`src/rtl/nes_controller_responder_if.sv`:
```
// Three-wire NES pad port plus the button source and frame status seen by the responder.
// The master drives buttons and the host pins; the slave is the responder itself.
interface nes_controller_responder_if;
    logic [7:0] buttons;
    logic       nes_latch;
    logic       nes_clk;
    logic       nes_data;
    logic       frame_done;
    logic       busy;
    logic [7:0] latched_buttons;

    modport master (
        output buttons, nes_latch, nes_clk,
        input  nes_data, frame_done, busy, latched_buttons
    );

    modport slave (
        input  buttons, nes_latch, nes_clk,
        output nes_data, frame_done, busy, latched_buttons
    );
endinterface

```
`src/rtl/nes_controller_responder.sv`:
```
// Controller side of the NES serial pad protocol: conditions the asynchronous host
// latch/clock pins and shifts the active-low button snapshot out on nes_data.
module nes_controller_responder #(
    parameter int unsigned SYNC_STAGES   = 2,
    parameter int unsigned FILTER_CYCLES = 4,
    parameter bit          FILL_BIT      = 1'b1
) (
    input  logic                       clk,
    input  logic                       reset,
    nes_controller_responder_if.slave  bus
);
    localparam int unsigned CW = $clog2(FILTER_CYCLES + 1);

    typedef enum logic [1:0] {IDLE, LOAD, SHIFT, DONE} state_e;

    // Index 0 conditions nes_latch, index 1 conditions nes_clk.
    logic [1:0]             pin;
    logic [SYNC_STAGES-1:0] sync_q [2];
    logic [SYNC_STAGES-1:0] sync_d [2];
    logic [CW-1:0]          cnt_q  [2];
    logic [CW-1:0]          cnt_d  [2];
    logic [1:0]             flt_q, flt_d;
    logic [1:0]             rise_q, rise_d;
    logic                   lat_fall_q, lat_fall_d;

    state_e     state_q, state_d;
    logic [7:0] shreg_q, shreg_d;
    logic [2:0] bitcnt_q, bitcnt_d;
    logic       data_q, data_d;
    logic       frame_done_q, frame_done_d;
    logic [7:0] latched_q, latched_d;

    assign pin = {bus.nes_clk, bus.nes_latch};

    // NOTE: every signal written here gets a default first, so no latches are inferred.
    always_comb begin
        for (int i = 0; i < 2; i++) begin
            sync_d[i] = {sync_q[i][SYNC_STAGES-2:0], pin[i]};
            flt_d[i]  = flt_q[i];
            cnt_d[i]  = '0;
            // The filtered level only follows after FILTER_CYCLES disagreeing samples in a row.
            if (sync_q[i][SYNC_STAGES-1] != flt_q[i]) begin
                if (cnt_q[i] == CW'(FILTER_CYCLES - 1)) begin
                    flt_d[i] = sync_q[i][SYNC_STAGES-1];
                end else begin
                    cnt_d[i] = cnt_q[i] + CW'(1);
                end
            end
            rise_d[i] = flt_d[i] & ~flt_q[i];
        end
        lat_fall_d = ~flt_d[0] & flt_q[0];
    end

    always_comb begin
        state_d      = state_q;
        shreg_d      = shreg_q;
        bitcnt_d     = bitcnt_q;
        data_d       = data_q;
        frame_done_d = 1'b0;
        latched_d    = latched_q;

        // A latch rise beats a simultaneous clock rise and aborts any frame in flight.
        if (rise_q[0]) begin
            state_d = LOAD;
            shreg_d = ~bus.buttons;
            data_d  = ~bus.buttons[7];
        end else begin
            unique case (state_q)
                IDLE: data_d = 1'b1;
                LOAD: begin
                    shreg_d = ~bus.buttons;
                    data_d  = ~bus.buttons[7];
                    if (lat_fall_q) begin
                        latched_d = bus.buttons;
                        bitcnt_d  = 3'd0;
                        state_d   = SHIFT;
                    end
                end
                SHIFT: begin
                    if (rise_q[1]) begin
                        if (bitcnt_q == 3'd7) begin
                            frame_done_d = 1'b1;
                            data_d       = FILL_BIT;
                            state_d      = DONE;
                        end else begin
                            shreg_d  = {shreg_q[6:0], FILL_BIT};
                            bitcnt_d = bitcnt_q + 3'd1;
                            data_d   = shreg_q[6];
                        end
                    end
                end
                DONE:    data_d = FILL_BIT;
                default: state_d = IDLE;
            endcase
        end
    end

    // NOTE: sequential state uses non-blocking assignments only, so every flop sees pre-edge values.
    always_ff @(posedge clk) begin
        if (reset) begin
            sync_q       <= '{default: '0};
            cnt_q        <= '{default: '0};
            flt_q        <= '0;
            rise_q       <= '0;
            lat_fall_q   <= 1'b0;
            state_q      <= IDLE;
            shreg_q      <= '0;
            bitcnt_q     <= '0;
            data_q       <= 1'b1;
            frame_done_q <= 1'b0;
            latched_q    <= '0;
        end else begin
            sync_q       <= sync_d;
            cnt_q        <= cnt_d;
            flt_q        <= flt_d;
            rise_q       <= rise_d;
            lat_fall_q   <= lat_fall_d;
            state_q      <= state_d;
            shreg_q      <= shreg_d;
            bitcnt_q     <= bitcnt_d;
            data_q       <= data_d;
            frame_done_q <= frame_done_d;
            latched_q    <= latched_d;
        end
    end

    assign bus.nes_data        = data_q;
    assign bus.frame_done      = frame_done_q;
    assign bus.busy            = (state_q == LOAD) || (state_q == SHIFT);
    assign bus.latched_buttons = latched_q;
endmodule

```
`src/flat_wrapper.sv`:
```
// flat-port wrapper written by rule: the top's interface ports become plain ports
module nes_controller_responder_flat 
#(
    parameter int unsigned SYNC_STAGES   = 2,
    parameter int unsigned FILTER_CYCLES = 4,
    parameter bit          FILL_BIT      = 1'b1
)
  (clk, reset, bus_buttons, bus_nes_latch, bus_nes_clk, bus_nes_data, bus_frame_done, bus_busy, bus_latched_buttons);
  nes_controller_responder_if bus_i ();
  input  logic clk;
  input  logic reset;
  input wire logic [$bits(bus_i.buttons)-1:0] bus_buttons;
  input wire logic [$bits(bus_i.nes_latch)-1:0] bus_nes_latch;
  input wire logic [$bits(bus_i.nes_clk)-1:0] bus_nes_clk;
  output wire logic [$bits(bus_i.nes_data)-1:0] bus_nes_data;
  output wire logic [$bits(bus_i.frame_done)-1:0] bus_frame_done;
  output wire logic [$bits(bus_i.busy)-1:0] bus_busy;
  output wire logic [$bits(bus_i.latched_buttons)-1:0] bus_latched_buttons;
  assign bus_i.buttons = bus_buttons;
  assign bus_i.nes_latch = bus_nes_latch;
  assign bus_i.nes_clk = bus_nes_clk;
  assign bus_nes_data = bus_i.nes_data;
  assign bus_frame_done = bus_i.frame_done;
  assign bus_busy = bus_i.busy;
  assign bus_latched_buttons = bus_i.latched_buttons;
  nes_controller_responder #(.SYNC_STAGES(SYNC_STAGES), .FILTER_CYCLES(FILTER_CYCLES), .FILL_BIT(FILL_BIT)) u_core (.clk(clk), .reset(reset), .bus(bus_i));
endmodule
```
`config.mk`:
```
export PLATFORM = asap7
export DESIGN_NAME = nes_controller_responder_flat
export DESIGN_NICKNAME = d
export VERILOG_FILES = /design/src/rtl/nes_controller_responder_if.sv /design/src/rtl/nes_controller_responder.sv /design/src/flat_wrapper.sv
export SDC_FILE = /design/constraint.sdc
export NUM_CORES = 1
export LEC_CHECK = 0
export BUFFER_PORTS_ARGS = -buffer_cell BUFx2_ASAP7_75t_R
export CORE_MARGIN = 0.75
export CORE_UTILIZATION = 30
export CORNER = BC
export DETAILED_ROUTE_END_ITERATION = 16
export PLACE_DENSITY = 0.58
export SYNTH_ARGS = -nofsm -noshare
export SYNTH_HDL_FRONTEND = slang
export SYNTH_SLANG_ARGS = --single-unit
```
`constraint.sdc`:
```
# times in ps, capacitances in fF
create_clock -name clk -period 150 [get_ports clk]
set_input_delay 15 -clock clk [delete_from_list [all_inputs] [get_ports clk]]
set_output_delay 15 -clock clk [all_outputs]
set_load 5 [all_outputs]
```
`asap7_excerpts/config.mk`:
```
# From asap7/config.mk (excerpt)
# The design's config.mk overrides what is set with ?=.
export DONT_USE_CELLS          = *x1p*_ASAP7* *xp*_ASAP7*
export DONT_USE_CELLS          += SDF* ICG*
export PLACE_DENSITY ?= 0.60
export MIN_ROUTING_LAYER       ?= M2
export MIN_CLK_ROUTING_LAYER   ?= M4
export MAX_ROUTING_LAYER       ?= M7
```
`asap7_excerpts/tech.lef`:
```
# From asap7/lef/asap7_tech_1x_201209.lef (excerpt)
LAYER M1
  TYPE ROUTING ;
  DIRECTION VERTICAL ;
  PITCH 0.036 ;
  WIDTH 0.018 ;
END M1
LAYER M2
  TYPE ROUTING ;
  DIRECTION HORIZONTAL ;
  WIDTH 0.018 ;
  PITCH 0.045 0.036 ;
END M2
LAYER M3
  TYPE ROUTING ;
  DIRECTION VERTICAL ;
  PITCH 0.036 ;
  WIDTH 0.018 ;
END M3
LAYER M4
  TYPE ROUTING ;
  DIRECTION HORIZONTAL ;
  PITCH 0.048 ;
  WIDTH 0.024 ;
END M4
LAYER M5
  TYPE ROUTING ;
  DIRECTION VERTICAL ;
  PITCH 0.048 ;
  WIDTH 0.024 ;
END M5
LAYER M6
  TYPE ROUTING ;
  DIRECTION HORIZONTAL ;
  PITCH 0.064 ;
  WIDTH 0.032 ;
END M6
LAYER M7
  TYPE ROUTING ;
  DIRECTION VERTICAL ;
  PITCH 0.064 ;
  WIDTH 0.032 ;
  TYPE ROUTING ;
  DIRECTION VERTICAL ;
END M7
# From asap7/lef/asap7sc7p5t_28_R_1x_220121a.lef (excerpt)
SITE asap7sc7p5t
  CLASS CORE ;
  SIZE 0.054 BY 0.270 ;
END asap7sc7p5t
```
`asap7_excerpts/setRC.tcl`:
```
# From asap7/setRC.tcl (excerpt)
# kohm/um and fF/um, for estimates until the routed wires are extracted.
set_layer_rc -layer M2 -resistance 4.62311E-02 -capacitance 1.84542E-01
set_layer_rc -layer M3 -resistance 3.63251E-02 -capacitance 1.53955E-01
set_layer_rc -layer M4 -resistance 2.03083E-02 -capacitance 1.89434E-01
set_layer_rc -layer M5 -resistance 1.93005E-02 -capacitance 1.71593E-01
set_layer_rc -layer M6 -resistance 1.18619E-02 -capacitance 1.76146E-01
set_layer_rc -layer M7 -resistance 1.25311E-02 -capacitance 1.47030E-01
set_wire_rc -signal -resistance 3.23151E-02 -capacitance 1.73323E-01
set_wire_rc -clock -resistance 5.13971E-02 -capacitance 1.44549E-01
```
`asap7_excerpts/cells.lib`:
```
/* Parts of the Liberty data used for synthesis and timing (excerpt, values as in the source).
   Cells: for some kinds of gate, the type with the most total area after synthesis (run 1). Some
   cells of the worst setup path after layout (run 1) are included. Delay tables are given for some
   arcs of that path. Units and nominal conditions, the same in each file, are given once. Other
   cells, attributes and tables are omitted. */
/* asap7/lib/NLDM/asap7sc7p5t_AO_RVT_FF_nldm_211120.lib.gz */
library (asap7sc7p5t_AO_RVT_FF_nldm_211120) {
  delay_model : table_lookup;
  capacitive_load_unit (1,ff);
  leakage_power_unit : "1pW";
  time_unit : "1ps";
  voltage_unit : "1V";
  nom_temperature : 0;
  nom_voltage : 0.77;
  operating_conditions (PVT_0P77V_0C) {
    process : 1;
    temperature : 0;
    voltage : 0.77;
  }
  lu_table_template (delay_template_7x7_x1) {
    variable_1 : input_net_transition;
    variable_2 : total_output_net_capacitance;
  }
  cell (AOI211x1_ASAP7_75t_R) {
    area : 0.17496;
    pin (Y) {
      direction : output;
      function : "(!A1 * !B * !C) + (!A2 * !B * !C)";
      timing () {
        related_pin : "A2";
        timing_sense : negative_unate;
        timing_type : combinational;
        cell_rise (delay_template_7x7_x1) {
          index_1 ("5, 10, 20, 40, 80, 160, 320");
          index_2 ("0.72, 1.44, 2.88, 5.76, 11.52, 23.04, 46.08");
          values ( \
            "9.44511, 12.2701, 17.7861, 28.6861, 50.4146, 93.8245, 180.642", \
            "10.3902, 13.2441, 18.8018, 29.7402, 51.4834, 94.9089, 181.724", \
            "11.7207, 14.8588, 20.5633, 31.5111, 53.3311, 96.7907, 183.591", \
            "13.521, 17.0448, 23.4006, 34.9345, 56.7176, 100.23, 187", \
            "15.8484, 20.1585, 27.4563, 40.3349, 63.3713, 106.856, 193.761", \
            "18.3508, 23.9884, 33.197, 48.2242, 74.3334, 119.877, 207.376", \
            "20.6759, 28.0882, 40.0762, 59.1316, 89.8581, 141.57, 234.81" \
          );
        }
      }
    }
    pin (A1) {
      direction : input;
      capacitance : 0.91577;
      rise_capacitance : 0.9071;
      fall_capacitance : 0.91577;
    }
    pin (A2) {
      direction : input;
      capacitance : 0.997;
      rise_capacitance : 0.981187;
      fall_capacitance : 0.997;
    }
    pin (B) {
      direction : input;
      capacitance : 0.975073;
      rise_capacitance : 0.958762;
      fall_capacitance : 0.975073;
    }
    pin (C) {
      direction : input;
      capacitance : 1.05968;
      rise_capacitance : 1.05968;
      fall_capacitance : 1.05803;
    }
  }
}
/* asap7/lib/NLDM/asap7sc7p5t_INVBUF_RVT_FF_nldm_220122.lib.gz */
library (asap7sc7p5t_INVBUF_RVT_FF_nldm_211120) {
  lu_table_template (delay_template_7x7_x1) {
    variable_1 : input_net_transition;
    variable_2 : total_output_net_capacitance;
  }
  cell (BUFx3_ASAP7_75t_R) {
    area : 0.08748;
    pin (Y) {
      direction : output;
      function : "A";
      timing () {
        related_pin : "A";
        timing_sense : positive_unate;
        timing_type : combinational;
        cell_fall (delay_template_7x7_x1) {
          index_1 ("5, 10, 20, 40, 80, 160, 320");
          index_2 ("1.44, 2.88, 5.76, 11.52, 23.04, 46.08, 92.16");
          values ( \
            "12.1753, 13.7857, 16.5021, 21.2998, 30.376, 48.2728, 83.9723", \
            "13.7892, 15.4008, 18.1104, 22.91, 31.9999, 49.9048, 85.5989", \
            "16.8735, 18.4813, 21.196, 26.0084, 35.091, 52.977, 88.6855", \
            "21.4569, 23.1935, 26.0286, 30.9357, 40.0614, 57.9568, 93.6266", \
            "27.9178, 29.7985, 32.795, 37.8172, 47.0131, 64.9496, 100.498", \
            "36.7644, 38.8452, 42.1467, 47.4446, 56.6964, 74.5096, 110.114", \
            "49.6091, 51.953, 55.6697, 61.3955, 71.0156, 88.8578, 124.479" \
          );
        }
      }
    }
    pin (A) {
      direction : input;
      capacitance : 0.693513;
      rise_capacitance : 0.693366;
      fall_capacitance : 0.693513;
    }
  }
  cell (INVx1_ASAP7_75t_R) {
    area : 0.04374;
    leakage_power () {
      value : 32.6162;
    }
    pin (Y) {
      direction : output;
      function : "!A";
    }
    pin (A) {
      direction : input;
      capacitance : 0.683716;
      rise_capacitance : 0.683678;
      fall_capacitance : 0.683716;
    }
  }
}
/* asap7/lib/NLDM/asap7sc7p5t_OA_RVT_FF_nldm_211120.lib.gz */
library (asap7sc7p5t_OA_RVT_FF_nldm_211120) {
  cell (OA211x2_ASAP7_75t_R) {
    area : 0.11664;
    leakage_power () {
      value : 109.87;
    }
    pin (Y) {
      direction : output;
      function : "(A1 * B * C) + (A2 * B * C)";
    }
    pin (A1) {
      direction : input;
      capacitance : 0.541166;
      rise_capacitance : 0.536639;
      fall_capacitance : 0.541166;
    }
    pin (A2) {
      direction : input;
      capacitance : 0.570419;
      rise_capacitance : 0.570067;
      fall_capacitance : 0.570419;
    }
    pin (B) {
      direction : input;
      capacitance : 0.437017;
      rise_capacitance : 0.437017;
      fall_capacitance : 0.430291;
    }
    pin (C) {
      direction : input;
      capacitance : 0.447261;
      rise_capacitance : 0.447261;
      fall_capacitance : 0.439142;
    }
  }
}
/* asap7/lib/NLDM/asap7sc7p5t_SIMPLE_RVT_FF_nldm_211120.lib.gz */
library (asap7sc7p5t_SIMPLE_RVT_FF_nldm_250407) {
  lu_table_template (delay_template_7x7) {
    variable_1 : input_net_transition;
    variable_2 : total_output_net_capacitance;
  }
  cell (OR3x1_ASAP7_75t_R) {
    area : 0.08748;
    pin (Y) {
      direction : output;
      function : "(A) + (B) + (C)";
      timing () {
        related_pin : "B";
        timing_sense : positive_unate;
        timing_type : combinational;
        cell_fall (delay_template_7x7) {
          index_1 ("5, 10, 20, 40, 80, 160, 320");
          index_2 ("0.72, 1.44, 2.88, 5.76, 11.52, 23.04, 46.08");
          values ( \
            "19.2169, 21.7814, 26.0397, 33.4254, 47.1044, 73.8192, 127.044", \
            "20.2748, 22.8326, 27.0857, 34.4821, 48.1633, 74.8882, 128.115", \
            "22.4748, 25.0305, 29.2927, 36.6892, 50.3726, 77.0935, 130.352", \
            "25.9875, 28.6273, 33.0291, 40.5594, 54.3197, 81.0686, 134.302", \
            "31.447, 34.216, 38.7115, 46.3394, 60.2711, 87.1582, 140.417", \
            "40.3625, 43.3191, 47.9924, 55.8124, 69.782, 96.7108, 150.181", \
            "54.7927, 58.0733, 63.2417, 71.4313, 85.6963, 112.686, 165.906" \
          );
        }
      }
    }
    pin (A) {
      direction : input;
      capacitance : 0.653695;
      rise_capacitance : 0.653695;
      fall_capacitance : 0.652467;
    }
    pin (B) {
      direction : input;
      capacitance : 0.613187;
      rise_capacitance : 0.60146;
      fall_capacitance : 0.613187;
    }
    pin (C) {
      direction : input;
      capacitance : 0.646268;
      rise_capacitance : 0.633163;
      fall_capacitance : 0.646268;
    }
  }
}
/* asap7/lib/NLDM/asap7sc7p5t_SEQ_RVT_FF_nldm_220123.lib */
library (asap7sc7p5t_SEQ_RVT_FF_nldm_220123) {
  cell (DFFHQNx1_ASAP7_75t_R) {
    area : 0.2916;
    leakage_power () {
      value : 150.698;
    }
    pin (QN) {
      direction : output;
      function : "IQN";
    }
    pin (CLK) {
      direction : input;
      capacitance : 0.52201;
      rise_capacitance : 0.517449;
      fall_capacitance : 0.52201;
    }
    pin (D) {
      direction : input;
      capacitance : 0.62135;
      rise_capacitance : 0.62135;
      fall_capacitance : 0.619256;
    }
    ff (IQN,IQNN) {
      clocked_on : "CLK";
      next_state : "!D";
    }
  }
}
```
After elaboration in Yosys (flattened, before gate mapping):

Index checks and enable logic that the tools add are counted.

* add/subtract/negate cells: 3
* multiplexer cells: 22
* bitwise operators: 13
* reductions and logical operators: 14
* equal/unequal tests: 16

Operators by type and width (number)
* 7-bit 2-to-1 mux: 3
* 7-bit one-hot mux with 2 select lines: 1
* 3-bit by 1-bit adder with 3-bit output, second input constant: 3
* 1-bit 2-to-1 mux: 9
* 3-bit 2-to-1 mux: 3
* 3-bit by 1-bit != test with 1-bit output, second input constant: 3
* 1-bit inverter: 9
* 4-bit AND reduction: 2
* 7-bit inverter: 1
* 3-bit by 2-bit == test with 1-bit output, second input constant: 2
* 2-bit 2-to-1 mux: 3
* 2-bit by 1-bit != test with 1-bit output, second input constant: 3
* 3-bit one-hot mux with 2 select lines: 1
* 3-bit AND reduction: 2
* 3-bit OR reduction: 2
* 5-bit AND reduction: 1
* 2-bit == test, second input constant: 2
* 2-bit one-hot mux with 2 select lines: 1
* 2-bit OR reduction: 2
* 4-bit OR reduction: 1
* 1-bit bitwise AND: 3
* 3-bit == test, second input constant: 1
* 3-bit by 2-bit != test with 1-bit output, second input constant: 1
* 1-bit one-hot mux with 3 select lines: 1
* other kinds (7): 8

* flip-flop bits (word level): 37
* word-level logic and storage cells: 82
* input bits: 12

Longest topological paths before layout:

Gate-level depths: netlist (run 1).

* word-level depth: 5
* mapped depth: 7
* gate-level depth less buffers: 5

Worst setup path after synthesis (run 1):

No wires, ideal clock.

* path type: reg-to-reg
* start: reg u_core.rise_q[0]
* end: reg u_core.shreg_q[1]
* clock period less this slack: 172.4 ps
* stages on the path, launching flop included: 7
* buffers on the path: 1
* arrival: 165.5 ps
* setup slack: -22.4 ps
* cells stage by stage: DFFHQNx1 > INVx1 > AO21x2 > OA21x2 > BUFx6f > OA211x2 > OA21x2

* cells in the longest elaborated chain, start to end: 2
* elaborated cells on any way between the ends: 5
* those cells by class: eq/ne: 2; mux: 1; reduce/logical: 2

Ends and longest elaborated chain
* from (decl): RTL line nes_controller_responder.sv:23 `logic [1:0] rise_q, rise_d;`
* from (signal assigned): RTL line nes_controller_responder.sv:116 `rise_q <= rise_d;`
* 3-bit by 2-bit != test with 1-bit output (no source line) (tied with other cells)
* 3-bit AND reduction (no source line)
* to (signal assigned): RTL line nes_controller_responder.sv:119 `shreg_q <= shreg_d;`
* to (decl): RTL line nes_controller_responder.sv:27 `logic [7:0] shreg_q, shreg_d;`

Parallel ways exist; a longest one is shown, timed or not.
A chain may end at the register's enable or synchronous reset.

Worst setup path after layout (run 1):

* start: reg u_core.state_q[0]
* end: reg u_core.bitcnt_q[2]

* cells in the longest elaborated chain, start to end: 3
* elaborated cells on any way between the ends: 8
* those cells by class: eq/ne: 5; mux: 1; reduce/logical: 2

Ends and longest elaborated chain
* from (decl): RTL line nes_controller_responder.sv:26 `state_e state_q, state_d;`
* from (signal assigned): RTL line nes_controller_responder.sv:118 `state_q <= state_d;`
* 2-bit by 1-bit == test with 1-bit output / 2-bit == test (equally long branches): RTL line nes_controller_responder.sv:68 `unique case (state_q)`
* 2-bit by 1-bit != test with 1-bit output (no source line) (tied with other cells)
* 5-bit AND reduction (no source line)
* to (signal assigned): RTL line nes_controller_responder.sv:120 `bitcnt_q <= bitcnt_d;`
* to (decl): RTL line nes_controller_responder.sv:28 `logic [2:0] bitcnt_q, bitcnt_d;`

Parallel ways exist; a longest one is shown, timed or not.

Cells and area after synthesis (run 1), for the excerpt's cell types:

Cells by type
* DFFHQNx1: number 37, area 10.789 µm²
* OA211x2: number 19, area 2.216 µm²
* INVx1: number 30, area 1.312 µm²
* OR3x1: number 7, area 0.612 µm²
* AOI211x1: number 2, area 0.350 µm²
* BUFx3: number 1, area 0.087 µm²
* other types (23): number 84, area 8.369 µm²
* all cells: number 180, area 23.736 µm²

Worst setup path after layout (run 1), arc by arc:

Extracted parasitics: loads include the wires, and delays are computed at the effective capacitance, not at the whole load.

* path type: reg-to-reg
* clock arrival at the launching flip-flop: 38.8 ps

Arc by arc
* DFFHQNx2: pins CLK -> QN, edges rise -> rise, input wire delay 0.0 ps, input transition 25.7 ps, load capacitance 6.56 fF, cell delay 55.8 ps
* INVx1: pins A -> Y, edges rise -> fall, input wire delay 0.3 ps, input transition 32.0 ps, load capacitance 1.39 fF, cell delay 11.6 ps
* BUFx3: pins A -> Y, edges fall -> fall, input wire delay 0.0 ps, input transition 14.3 ps, load capacitance 0.65 fF, cell delay 14.2 ps
* OR3x1: pins B -> Y, edges fall -> fall, input wire delay 0.0 ps, input transition 4.8 ps, load capacitance 1.35 fF, cell delay 21.3 ps
* AO21x2: pins A1 -> Y, edges fall -> fall, input wire delay 0.1 ps, input transition 11.8 ps, load capacitance 3.53 fF, cell delay 22.6 ps
* OR3x1: pins C -> Y, edges fall -> fall, input wire delay 0.3 ps, input transition 13.9 ps, load capacitance 1.01 fF, cell delay 22.3 ps
* AOI211x1: pins A2 -> Y, edges fall -> rise, input wire delay 0.0 ps, input transition 9.9 ps, load capacitance 0.70 fF, cell delay 10.3 ps

* arrival: 197.8 ps
* required time: 178.3 ps
* setup slack: -19.5 ps

==> summary.txt, run 1 <==
Critical path
  – Max stage delay on crit path: ~56 ps
  – Crit path max fanout: 6
  – Crit path required time: 178 ps
  – Reg2Reg Depth: 6
  – CP Launch Type: flip-flop
  – Crit-path cells: INVx1 -> BUFx3 -> OR3x1 -> AO21x2 -> OR3x1 -> AOI211x1
  – CP Data Arrival Time: 198 ps
  – Worst setup EP type: flip-flop
  – Most used cell, CP: OR3x1
  – Slowest cell on crit path: DFFHQNx2
  – Crit path kind: flip-flop to flip-flop

Route
  – Via count: 1631
  – DR vias/cell: approximately 5.4
  – M3 routed WL: 203 um
  – # DRC: 0
  – Final WL: 425 um
  – Max layer used: M5
  – M2 WL: 180 um
  – Router iterations before antenna repair: 4
  – Per-cell routed wire length: 1.40 um
  – Routed wl M4: 30 um
  – Final ANT Viol Nets: 0
  – Iter 0 DRT Violations: 37

Power
  – Clock Power Share: 33.5%
  – Power density over cell area: 19200 mW/mm^2
  – P_int: 458 uW
  – Switch Pwr: roughly 140 uW
  – Seq pwr share: 62.1%
  – VDD IR-drop max: 0.00473 V
  – Logic pwr share: 4.5%
  – Total Power: around 600 uW
  – Sw Share: around a quarter
  – Pleak: roughly 24 nW

Floorplan
  – Die area: roughly 110 um^2
  – Core area: ~77 um^2
  – Die extent in x: a little over 10 um
  – Initial Utilization: 31.0%
  – Die Ht: about 10 um
  – Rows: 32
  – Num ports: 23

Clock tree
  – Worst-Skew Late Latency: 39 ps
  – CTS Sinks: 37
  – Clk root buf: BUFx2
  – H-tree depth: 2
  – CTS Buffer Depth: 2
  – CTS clk-pin slew, worst paths: 26 ps
  – CTS Buf Count: 5
  – CTS tree: done

STA
  – # setup viols final: 22
  – Worst Clk Skew: 3.38 ps
  – Period utilisation layout: 113%
  – WHS: a little over 8 ps
  – Setup Total Neg Slack: -262 ps
  – Setup ws final: -19.5 ps
  – Worst slew margin: between 80% and 90%
  – Max Clk Rate: 5900 MHz
  – Fin crit period: 170 ps
  – Unrepaired setup endpoints after global routing: yes
  – Hold Violations, Final: 0
  – Slew Viols, Final: 0
  – Slew @ Worst Pin: between 30 and 40 ps

Yosys
  – Syn Nets: 192
  – Warnings from Yosys: 1
  – Area contributors post-synth: DFFHQNx1, OA211x2, INVx1
  – Post-Syn Instances: 180
  – Top-area cell type share of the netlist area: 45.5%
  – Register area share after synthesis: 45.5%
  – Average size of a mapped cell: 0.132 um^2
  – Area leader, netlist: DFFHQNx1
  – Area of the mapped netlist: ~24 um^2
  – Post-synthesis register bit count: 37
  – Synth cell types: 29

Placement
  – Post-DP HPWL: between 200 and 300 um
  – GPL Wtd Cong: 0.509
  – Pre-CTS WS: -21.8 ps
  – Placed instance area: 28.3 um^2
  – Buffers on Ports: 22
  – Placed Cells: 277

Global routing
  – First-pass GRT wire length: 699 um
  – All-Layer GR Usage: 5.03%
  – Pin count of the biggest net entering global routing: 18
  – GRT overflow: 0
  – Vias in the first global route: 1576

Run
  – MaxCap Viol Count: 0

Cells and area
  – # nets final: 251
  – Area growth syn-to-layout: 32.2%
  – ANT cells: 0
  – Final Util: 41.0%
  – Final Instance Area: roughly 31 um^2
  – Layout cell share with drive strength beyond 1: 55.8%
  – # fillers: 385
  – Finished Layout Cells: 304

Outcome
  – Status: finished with violations
  – Violated checks: setup timing

Min path
  – Hold Crit Depth: 4
  – Worst Hold Class: input pin to flip-flop
-- cells in the final DEF (no fill, tap or decap), types with 3 or more instances in the layout --
cell,count
AND3x1,6
BUFx6f,9
OA211x2,19
NOR2x1,9
AND2x2,7
OA21x2,9
OR2x2,9
DFFHQNx2,3
NAND2x1,7
XOR2x2,5
INVx1,29
BUFx3,24
OAI21x1,3
BUFx2,32
OR3x1,7
AND2x4,3
DFFHQNx1,34
-- critical path: cells and delay by family, from the launching register on --
kind | cells | cell delay (ps)
AND/OR/NAND/NOR | 2 | 44
AO/OA/AOI/OAI | 2 | 33
flip-flops | 1 | 56
buffers and inverters | 2 | 26
-- layout make-up --
type / count / area [um^2] / area share (%)
repair inverters: 1 / 0.102 / 0.325
multi-input cells: 103 / 11.1 / 35.4
inverters: 32 / 1.55 / 4.93
clock buffers: 7 / 0.554 / 1.77
clock inverters: 1 / 0.0729 / 0.232
flip-flops and latches: 37 / 10.8 / 34.5
well taps: 64 / 1.87 / 5.95
repair buffers: 59 / 5.31 / 16.9
-- final timing paths --
check                    start                 end  slack [ps]
min reg2reg   u_core.sync_d[3]    u_core.sync_q[3]          34
max          u_core.state_q[0]  u_core.bitcnt_q[2]         -20
max reg2reg  u_core.state_q[0]  u_core.bitcnt_q[2]         -20
min              bus_nes_latch    u_core.sync_d[3]           8
-- power groups by stage --
stage	combinational [mW]	clock, mW	sequential (mW)
after global routing	0.0287	0.216	0.374
after global placement	0.0243	0	0.388
final	0.0269	0.201	0.373
after floorplan	0.0144	0	0.388
after detailed placement	0.0241	0	0.388
after CTS	0.0271	0.205	0.373
-- flip-flops by register name, indices dropped and copies added (netlist names), 2 cells and up --
| name | flops |
|---|---|
| u_core.bus.latched_buttons | 8 |
| u_core.shreg_q | 7 |
| u_core.cnt_q | 6 |
| u_core.bitcnt_q | 3 |
| u_core.flt_q | 2 |
| u_core.rise_q | 2 |
| u_core.state_q | 2 |
| u_core.sync_d | 2 |
| u_core.sync_q | 2 |
-- routing by layer --
| layer | global-route usage (%) | up-vias |
|---|---|---|
| M6 | 0 | 0 |
| M5 | 1.54 | 0 |
| M4 | 1.89 | 15 |
| M7 | 0 | - |
| M1 | - | 706 |
| M2 | 11.0 | 840 |
| M3 | 10.0 | 70 |
-- Yosys cell counts --
| library cell | count |
|---|---|
| OR3x4 | 2 |
| INVx2 | 2 |
| OR3x1 | 7 |
| OR2x2 | 9 |
| INVx1 | 30 |
| AOI211x1 | 2 |
| NOR2x1 | 10 |
| OA21x2 | 8 |
| OR4x1 | 2 |
| NAND2x2 | 1 |
| BUFx6f | 3 |
| AO21x1 | 3 |
| AO21x2 | 1 |
| OAI21x1 | 3 |
| XOR2x2 | 5 |
| AND2x2 | 9 |
| AND4x1 | 1 |
| AND3x1 | 6 |
| AND3x2 | 1 |
| DFFHQNx1 | 37 |
| BUFx3 | 1 |
| OA211x2 | 19 |
| AO221x1 | 1 |
| NAND2x1 | 7 |
| BUFx2 | 6 |
| AOI21x1 | 1 |
| NOR3x1 | 1 |
| OR3x2 | 1 |
| AND5x1 | 1 |
-- cells by family after synthesis --
kind of cell	after synthesis	synth area share, %
flip-flops	37	45.5
AO/OA/AOI/OAI	38	18.4
XOR/XNOR	5	3.38
buffers and inverters	42	10.1
AND/OR/NAND/NOR	58	22.7
-- timing repair --
action                                  CTS  global route
setup buffers                             7             3
hold endpoints to repair                  9             0
pin swaps                                 2            11
resized for setup                        14             8
hold buffers                              5             0
gates cloned                              4             0
endpoints found under the setup margin   22            22
(Power assumes the default switching activity.)
==> inputs of run 2 (changes only) <==
--- a/config.mk
+++ b/config.mk
@@ -11,6 +11,7 @@
 export CORNER = BC
 export DETAILED_ROUTE_END_ITERATION = 16
 export PLACE_DENSITY = 0.58
+export RECOVER_POWER = 50
 export SYNTH_ARGS = -nofsm -noshare
 export SYNTH_HDL_FRONTEND = slang
 export SYNTH_SLANG_ARGS = --single-unit
==> run 2 against run 1 <==
- the run still ends with setup timing unresolved
- sequential share of layout area hardly changed
- worst setup slack about the same
- critical endpoint unchanged
- critical path depth unchanged
- hold slack about the same
- wire length stayed put
- final cell count unchanged
==> summary.txt, run 2 (synthesis results as in run 1) <==
Cells and area
  – # fillers: 386 (+0.26%)
  – Most common cell after layout, fill and taps aside: DFFHQNx1
  – Layout cell share with drive strength beyond 1: 55.8% (unchanged)
  – Most frequent cells in the layout: DFFHQNx1, BUFx2, INVx1, BUFx3, OA211x2
  – Area growth syn-to-layout: 32.1% (about the same)
  – Final Util: 41.0% (about the same)
  – ANT cells: 0 (unchanged)
  – # nets final: 251 (unchanged)
  – Max reg flops: 8 (unchanged)

Power
  – Total Power: 601 uW (about the same)
  – Power density over cell area: 19200 mW/mm^2 (about the same)
  – Pleak: 23.9 nW (about the same)
  – VDD IR-drop max: 0.00472 V (about the same)

Global routing
  – GRT overflow: 0 (unchanged)
  – Vias in the first global route: 1576 (unchanged)
  – Pin count of the biggest net entering global routing: 18 (unchanged)
  – All-Layer GR Usage: 5.03% (unchanged)
  – First-pass GRT wire length: 699 um (unchanged)

Clock tree
  – Clk root buf: BUFx2
  – CTS tree: done
  – CTS Buffer Depth: 2 (unchanged)
  – CTS clk-pin slew, worst paths: 26 ps (about the same)
  – H-tree depth: 2 (unchanged)
  – CTS Sinks: 37 (unchanged)
  – Worst-Skew Late Latency: 39 ps (about the same)
  – CTS Buf Count: 5 (unchanged)

Critical path
  – Worst R2R Start: u_core.state_q[0]
  – Most used cell, CP: OR3x1
  – Crit path max fanout: 6 (unchanged)
  – Crit path max-delay family: flip-flops
  – CP Launch Type: flip-flop
  – Worst setup EP type: flip-flop
  – Crit-path cells: INVx1 -> BUFx3 -> OR3x1 -> AO21x2 -> OR3x1 -> AOI211x1
  – CP bufs+invs: 2 (unchanged)
  – R2R setup slack: -20 ps (about the same)
  – Slowest cell on crit path: DFFHQNx2
  – Crit path kind: flip-flop to flip-flop
  – Worst reg2reg endpoint: u_core.bitcnt_q[2]
  – Crit path required time: 178 ps (about the same)
  – CP Launch Point: u_core.state_q[0]
  – Reg2Reg Depth: 6 (unchanged)
  – CP Data Arrival Time: 198 ps (about the same)
  – Max stage delay on crit path: 56 ps (about the same)

STA
  – Slew Viols, Final: 0 (unchanged)
  – Worst slew margin: 89.5% (unchanged)
  – Hold Violations, Final: 0 (unchanged)
  – Setup ws final: -19.5 ps (+0.000100 ps)
  – Slew @ Worst Pin: 33.6 ps (unchanged)
  – Period utilisation layout: 113% (about the same)
  – Fin crit period: 170 ps (-0.000100 ps)
  – Worst Clk Skew: 3.38 ps (unchanged)
  – Max Clk Rate: 5900 MHz (about the same)
  – Unrepaired setup endpoints after global routing: yes
  – # setup viols final: 22 (unchanged)

Min path
  – Hold EP: u_core.sync_d[3]
  – Hold Crit Depth: 4 (unchanged)
  – Worst Hold Class: input pin to flip-flop
  – HP Start: bus_nes_latch

Route
  – Router iterations before antenna repair: 4 (unchanged)
  – # DRC: 0 (unchanged)
  – Via count: 1633 (+0.12%)
  – Final WL: 425 um (unchanged)
  – Iter 0 DRT Violations: 37 (unchanged)
  – Final ANT Viol Nets: 0 (unchanged)
  – Per-cell routed wire length: 1.40 um (unchanged)
  – DR vias/cell: 5.37 (+0.12%)

Outcome
  – Status: finished with violations
  – Violated checks: setup timing

Placement
  – GPL Wtd Cong: 0.509 (unchanged)
  – Post-DP HPWL: 274 um (unchanged)
  – Pre-CTS WS: -21.8 ps (unchanged)
  – Buffers on Ports: 22 (unchanged)

Floorplan
  – Die extent in x: 10.4 um (unchanged)
  – Initial Utilization: 31.0% (unchanged)
  – Die area: 108 um^2 (unchanged)
  – Core area: 76.5 um^2 (unchanged)
  – Die Ht: 10.4 um (unchanged)
  – Rows: 32 (unchanged)
  – Num ports: 23 (unchanged)

Run
  – MaxCap Viol Count: 0 (unchanged)
-- run 2: worst register-to-register path, delay by kind of cell (launching register included) --
family | cells | stage delay (ps)
buffers and inverters | 2 | 26
and+or+nand+nor | 2 | 44
AOI/OAI and AO/OA | 2 | 33
DFF | 1 | 56
-- run 2: what timing repair did --
| item | CTS | global route |
|---|---|---|
| hold endpoints to repair | 9 | 0 |
| setup buffers | 7 | 3 |
| gates resized for setup | 14 | 8 |
| endpoints found under the setup margin | 22 | 22 |
| cloned | 4 | 0 |
| hold buffers | 5 | 0 |
| pin swaps | 2 | 11 |
-- run 2: per-layer routing --
metal  track usage, %  vias to the layer above  wire, um
M7                  0                        -         0
M6                  0                        0         0
M5               1.54                        0        10
M4               1.89                       15        30
M3               10.0                       71       203
M2               11.0                      841       180
M1                  -                      706         -
-- run 2: layout make-up --
type                            instances  area (um^2)  share of cell area, %
Tap cell                               64         1.87                   5.95
Clock inverter                          1       0.0729                  0.232
Multi-Input combinational cell        103         11.1                   35.4
Timing Repair inverter                  1        0.102                  0.325
Timing Repair Buffer                   59         5.29                   16.9
Clock buffer                            7        0.554                   1.77
Sequential cell                        37         10.8                   34.5
Inverter                               32         1.55                   4.93
-- run 2: power by group --
group / internal [mW] / total, mW / switching [mW]
combinational: 0.0140 / 0.0267 / 0.0127
clock: 0.0731 / 0.201 / 0.128
sequential: 0.371 / 0.373 / 0.00212
total: 0.458 / 0.601 / 0.143
-- run 2: metrics by stage --
| step | instance area [um^2] | TNS [ps] | hold WS [ps] | instances |
|---|---|---|---|---|
| CTS | 30.7 | -260 | 7.58 | 301 |
| global route | 31.4 | -346 | 6.40 | 304 |
| floorplan | 24.0 | -124 | 17.2 | 180 |
| global placement | 28.3 | -289 | 28.8 | 277 |
| detailed placement | 28.3 | -297 | 28.9 | 277 |
| finish | 31.4 | -262 | 8.22 | 304 |
-- run 2: how the worst max path moves through the flow --
stage / cells after the start / endpoint / slack, ps
global route: 6 / u_core.bitcnt_q[2] / -26
global placement: 6 / u_core.shreg_q[6] / -20
detailed placement: 6 / u_core.shreg_q[2] / -22
floorplan: 6 / u_core.shreg_q[1] / -21
CTS: 3 / bus_busy / -20
finish: 6 / u_core.bitcnt_q[2] / -20
==> inputs of run 3 (changes only) <==
--- a/config.mk
+++ b/config.mk
@@ -5,12 +5,13 @@
 export SDC_FILE = /design/constraint.sdc
 export NUM_CORES = 1
 export LEC_CHECK = 0
+export ABC_AREA = 1
 export BUFFER_PORTS_ARGS = -buffer_cell BUFx2_ASAP7_75t_R
 export CORE_MARGIN = 0.75
 export CORE_UTILIZATION = 30
 export CORNER = BC
 export DETAILED_ROUTE_END_ITERATION = 16
-export PLACE_DENSITY = 0.58
+export PLACE_DENSITY = 0.56
 export RECOVER_POWER = 50
 export SYNTH_ARGS = -nofsm -noshare
 export SYNTH_HDL_FRONTEND = slang
==> constraint.sdc (replaced) <==
# times in ps, capacitances in fF
create_clock -name clk -period 180 [get_ports clk]
set_input_delay 18 -clock clk [delete_from_list [all_inputs] [get_ports clk]]
set_output_delay 18 -clock clk [all_outputs]
set_load 5 [all_outputs]
==> run 3 against run 2 <==
- the run now ends clean
- register-to-register slack gained 35 ps
- core utilization down 4.8 points
- clock power shrank 18%
- worst setup slack improved by 33 ps
- synthesized cell count increased by 16%
- via count down 0.43%
- hold slack worse by 5.3 ps
- clock-buffer cell count unchanged
- non-clock buffer count is 17 lower
- critical endpoint is now bus_busy
- largest power group unchanged
==> summary.txt, run 3 <==
Outcome
  – Status: completed

Cells and area
  – Most frequent cells in the layout: BUFx2, DFFHQNx1, INVx1, NAND2x1, OAI21x1
  – # nets final: 263 (+4.8%)
  – Area growth syn-to-layout: 18.9%
  – ANT cells: 0 (unchanged)
  – Layout cell share with drive strength beyond 1: 32.9% (-23 points)
  – Max reg flops: 8 (unchanged)
  – Final Instance Area: 32.7 um^2 (+4.1%)

Yosys
  – Syn Nets: 220 (+15%)
  – Warnings from Yosys: 1 (unchanged)
  – Post-Syn Instances: 208 (+16%)
  – Area leader, netlist: DFFHQNx1
  – Area of the mapped netlist: 27.5 um^2 (+16%)
  – Cell with the most instances after synthesis: DFFHQNx1
  – Area contributors post-synth: DFFHQNx1, NAND2x1, OAI21x1
  – Async SR Flop Fraction: 0% (unchanged)
  – Top-area cell type share of the netlist area: 39.3% (-6.2 points)
  – Commonest cells in the netlist: DFFHQNx1, INVx1, NAND2x1, OAI21x1, AOI21x1
  – Average size of a mapped cell: 0.132 um^2 (+0.15%)
  – Post-synthesis register bit count: 37 (unchanged)
  – Register area share after synthesis: 39.3% (-6.2 points)
  – Synth cell types: 29 (unchanged)
  – Prevailing post-synth register cell: DFFHQNx1

Power
  – Logic pwr share: 7.3% (+2.9 points)
  – Clock Power Share: 32.1% (-1.4 points)
  – Pleak: 20.0 nW (-16%)
  – Seq pwr share: 60.6% (-1.5 points)
  – Total Power: 513 uW (-15%)
  – Sw Share: 24.5% (+0.73 points)
  – P_int: 387 uW (-16%)
  – VDD IR-drop max: 0.00329 V (-30%)
  – Power density over cell area: 15700 mW/mm^2 (-18%)
  – Switch Pwr: 126 uW (-12%)

STA
  – Slew Viols, Final: 0 (unchanged)
  – Slew @ Worst Pin: 68.7 ps (+35.1 ps)
  – Unrepaired setup endpoints after global routing: no
  – Setup ws final: 13.2 ps (+32.8 ps)
  – Hold Violations, Final: 0 (unchanged)
  – Period utilisation layout: 92.6%
  – Worst slew margin: 78.5% (-11 points)
  – Worst Clk Skew: 3.48 ps (+0.0996 ps)
  – WHS: 2.88 ps (-5.34 ps)
  – Max Clk Rate: between 5000 and 6000 MHz
  – # setup viols final: 0 (-100%)
  – Setup Total Neg Slack: 0 ps (+262 ps)
  – Fin crit period: 167 ps

Critical path
  – CP Launch Point: u_core.state_q[1]
  – R2R setup slack: 15 ps (+35 ps)
  – Crit-path cells: BUFx3 -> BUFx3 -> NAND2x2 -> NAND2x1 -> BUFx3
  – CP Data Arrival Time: 149 ps (-49 ps)
  – Crit path max fanout: 3 (-3)
  – Worst reg2reg endpoint: u_core.bitcnt_q[1]
  – Crit path kind: flip-flop to primary output
  – Slowest cell on crit path: DFFHQNx1
  – Max stage delay on crit path: 42 ps (-14 ps)
  – Most used cell, CP: BUFx3
  – Crit path required time: 162 ps (-16 ps)
  – Worst setup EP type: primary output
  – Worst R2R Start: u_core.state_q[0]
  – CP Launch Type: flip-flop
  – Reg2Reg Depth: 8 (+2)
  – Critical Path Sink: bus_busy

Floorplan
  – Rows: 35 (+9.4%)
  – Die extent in x: 11.1 um (+6.5%)
  – Num ports: 23 (unchanged)
  – Core area: 90.3 um^2 (+18%)
  – Die area: 123 um^2 (+13%)
  – Initial Utilization: 30.4% (-0.61 points)
  – Die Ht: 11.1 um (+6.5%)

Route
  – DR vias/cell: 5.05 (-6.0%)
  – Router iterations before antenna repair: 2 (-2)
  – # DRC: 0 (unchanged)
  – Iter 0 DRT Violations: 17 (-54%)
  – Final ANT Viol Nets: 0 (unchanged)
  – Final WL: 376 um (-12%)
  – Per-cell routed wire length: 1.17 um (-16%)
  – Via count: 1626 (-0.43%)

Placement
  – GPL Wtd Cong: 0.527 (+3.5%)
  – Pre-CTS WS: 12.1 ps (+33.9 ps)
  – Buffers on Ports: 22 (unchanged)
  – Placed instance area: 31.3 um^2 (+11%)
  – Post-DP HPWL: 303 um (+11%)

Clock tree
  – Worst-Skew Late Latency: 38 ps (about the same)
  – H-tree depth: 2 (unchanged)
  – CTS Sinks: 37 (unchanged)
  – CTS Buf Count: 5 (unchanged)
  – CTS clk-pin slew, worst paths: 26 ps (about the same)
  – CTS Buffer Depth: 2 (unchanged)
  – Clk root buf: BUFx2
  – CTS tree: done

Run
  – MaxCap Viol Count: 0 (unchanged)

Global routing
  – All-Layer GR Usage: 4.25% (-0.78 points)
  – GRT overflow: 0 (unchanged)
  – Vias in the first global route: 1639 (+4.0%)
  – Pin count of the biggest net entering global routing: 16 (-2)
  – First-pass GRT wire length: 678 um (-3.0%)

Min path
  – Worst Hold Class: input pin to flip-flop
## run 3: cell types whose count changed in the layout (fill, tap and decap cells not counted), moves of 7 or more
cell,change
AO21x1,+9
OA21x2,-7
OR3x1,-7
OA211x2,-18
BUFx3,-14
INVx1,+7
NAND2x1,+16
NOR2x2,+8
OAI21x1,+14
AOI21x1,+14
NAND3x1,+10
BUFx6f,-8
OR2x2,-9
## run 3: critical path, delay by kind of cell, from the launching register on
| kind | cells | cell delay [ps] |
|---|---|---|
| and+or+nand+nor | 2 | 19 |
| buffers and inverters | 3 | 48 |
| DFF | 1 | 42 |
## run 3: per-layer routing
layer  vias up  routed length (um)  global-route usage, %  part of all wire, %
M7           -                   0                      0                    0
M6           0                   0                      0                    0
M5           0                   7                   1.20                  1.9
M4          13                  24                   1.68                  6.4
M3          50                 171                   8.17                   45
M2         832                 172                   9.73                   46
M1         731                   -                      -                    -
## run 3: worst min path at each step
stage | to | slack, ps | from | cells past startpoint
floorplan | u_core.flt_q[0] | 14 | reset | 1
global placement | u_core.sync_d[1] | 32 | bus_nes_clk | 2
detailed placement | u_core.sync_d[1] | 32 | bus_nes_clk | 2
CTS | u_core.bus.latched_buttons[5] | 2 | bus_buttons[5] | 4
global route | u_core.bus.latched_buttons[1] | 1 | bus_buttons[1] | 4
finish | u_core.bus.latched_buttons[1] | 3 | bus_buttons[1] | 4
## run 3: what timing repair did
| item | in CTS | in global routing |
|---|---|---|
| cloned | 0 | 0 |
| setup endpoints to repair | 1 | 2 |
| setup buffers | 2 | 1 |
| resized for setup | 1 | 1 |
| hold buffers | 8 | 0 |
| endpoints found under the hold margin | 5 | 0 |
## run 3: logic make-up (layout without fill, tap and decap cells)
logic type / count (synthesis) / after routing / share of synthesized area (%)
AOI/OAI and AO/OA: 47 / 47 / 18.9
xor gates and xnor gates: 1 / 1 / 0.584
buffers and inverters: 45 / 89 / 9.39
DFF: 37 / 37 / 39.3
and+or+nand+nor: 78 / 78 / 31.8
## run 3: layout make-up
cell class | count | area, um^2
tap | 70 | 2.04
multi-input combinational | 126 | 14.1
clock inverter | 1 | 0.0729
sequential | 37 | 10.8
fill | 451 | 57.7
clock buffer | 7 | 0.554
inverter | 39 | 1.79
timing repair buffer | 42 | 3.31
## run 3: per-stage QoR
| stage | util [%] | cells |
|---|---|---|
| after global placement | 34.6 | 304 |
| final | 36.2 | 322 |
| after CTS | 36.2 | 322 |
| after global routing | 36.2 | 322 |
| after floorplan | - | 208 |
| after detailed placement | 34.6 | 304 |
## run 3: power groups by stage
stage | clock, mW | combinational (mW) | sequential (mW)
2_1_floorplan | 0 | 0.0251 | 0.323
3_3_place_gp | 0 | 0.0343 | 0.323
3_5_place_dp | 0 | 0.0343 | 0.323
4_1_cts | 0.169 | 0.0382 | 0.311
5_1_grt | 0.179 | 0.0397 | 0.311
6_report | 0.164 | 0.0375 | 0.311
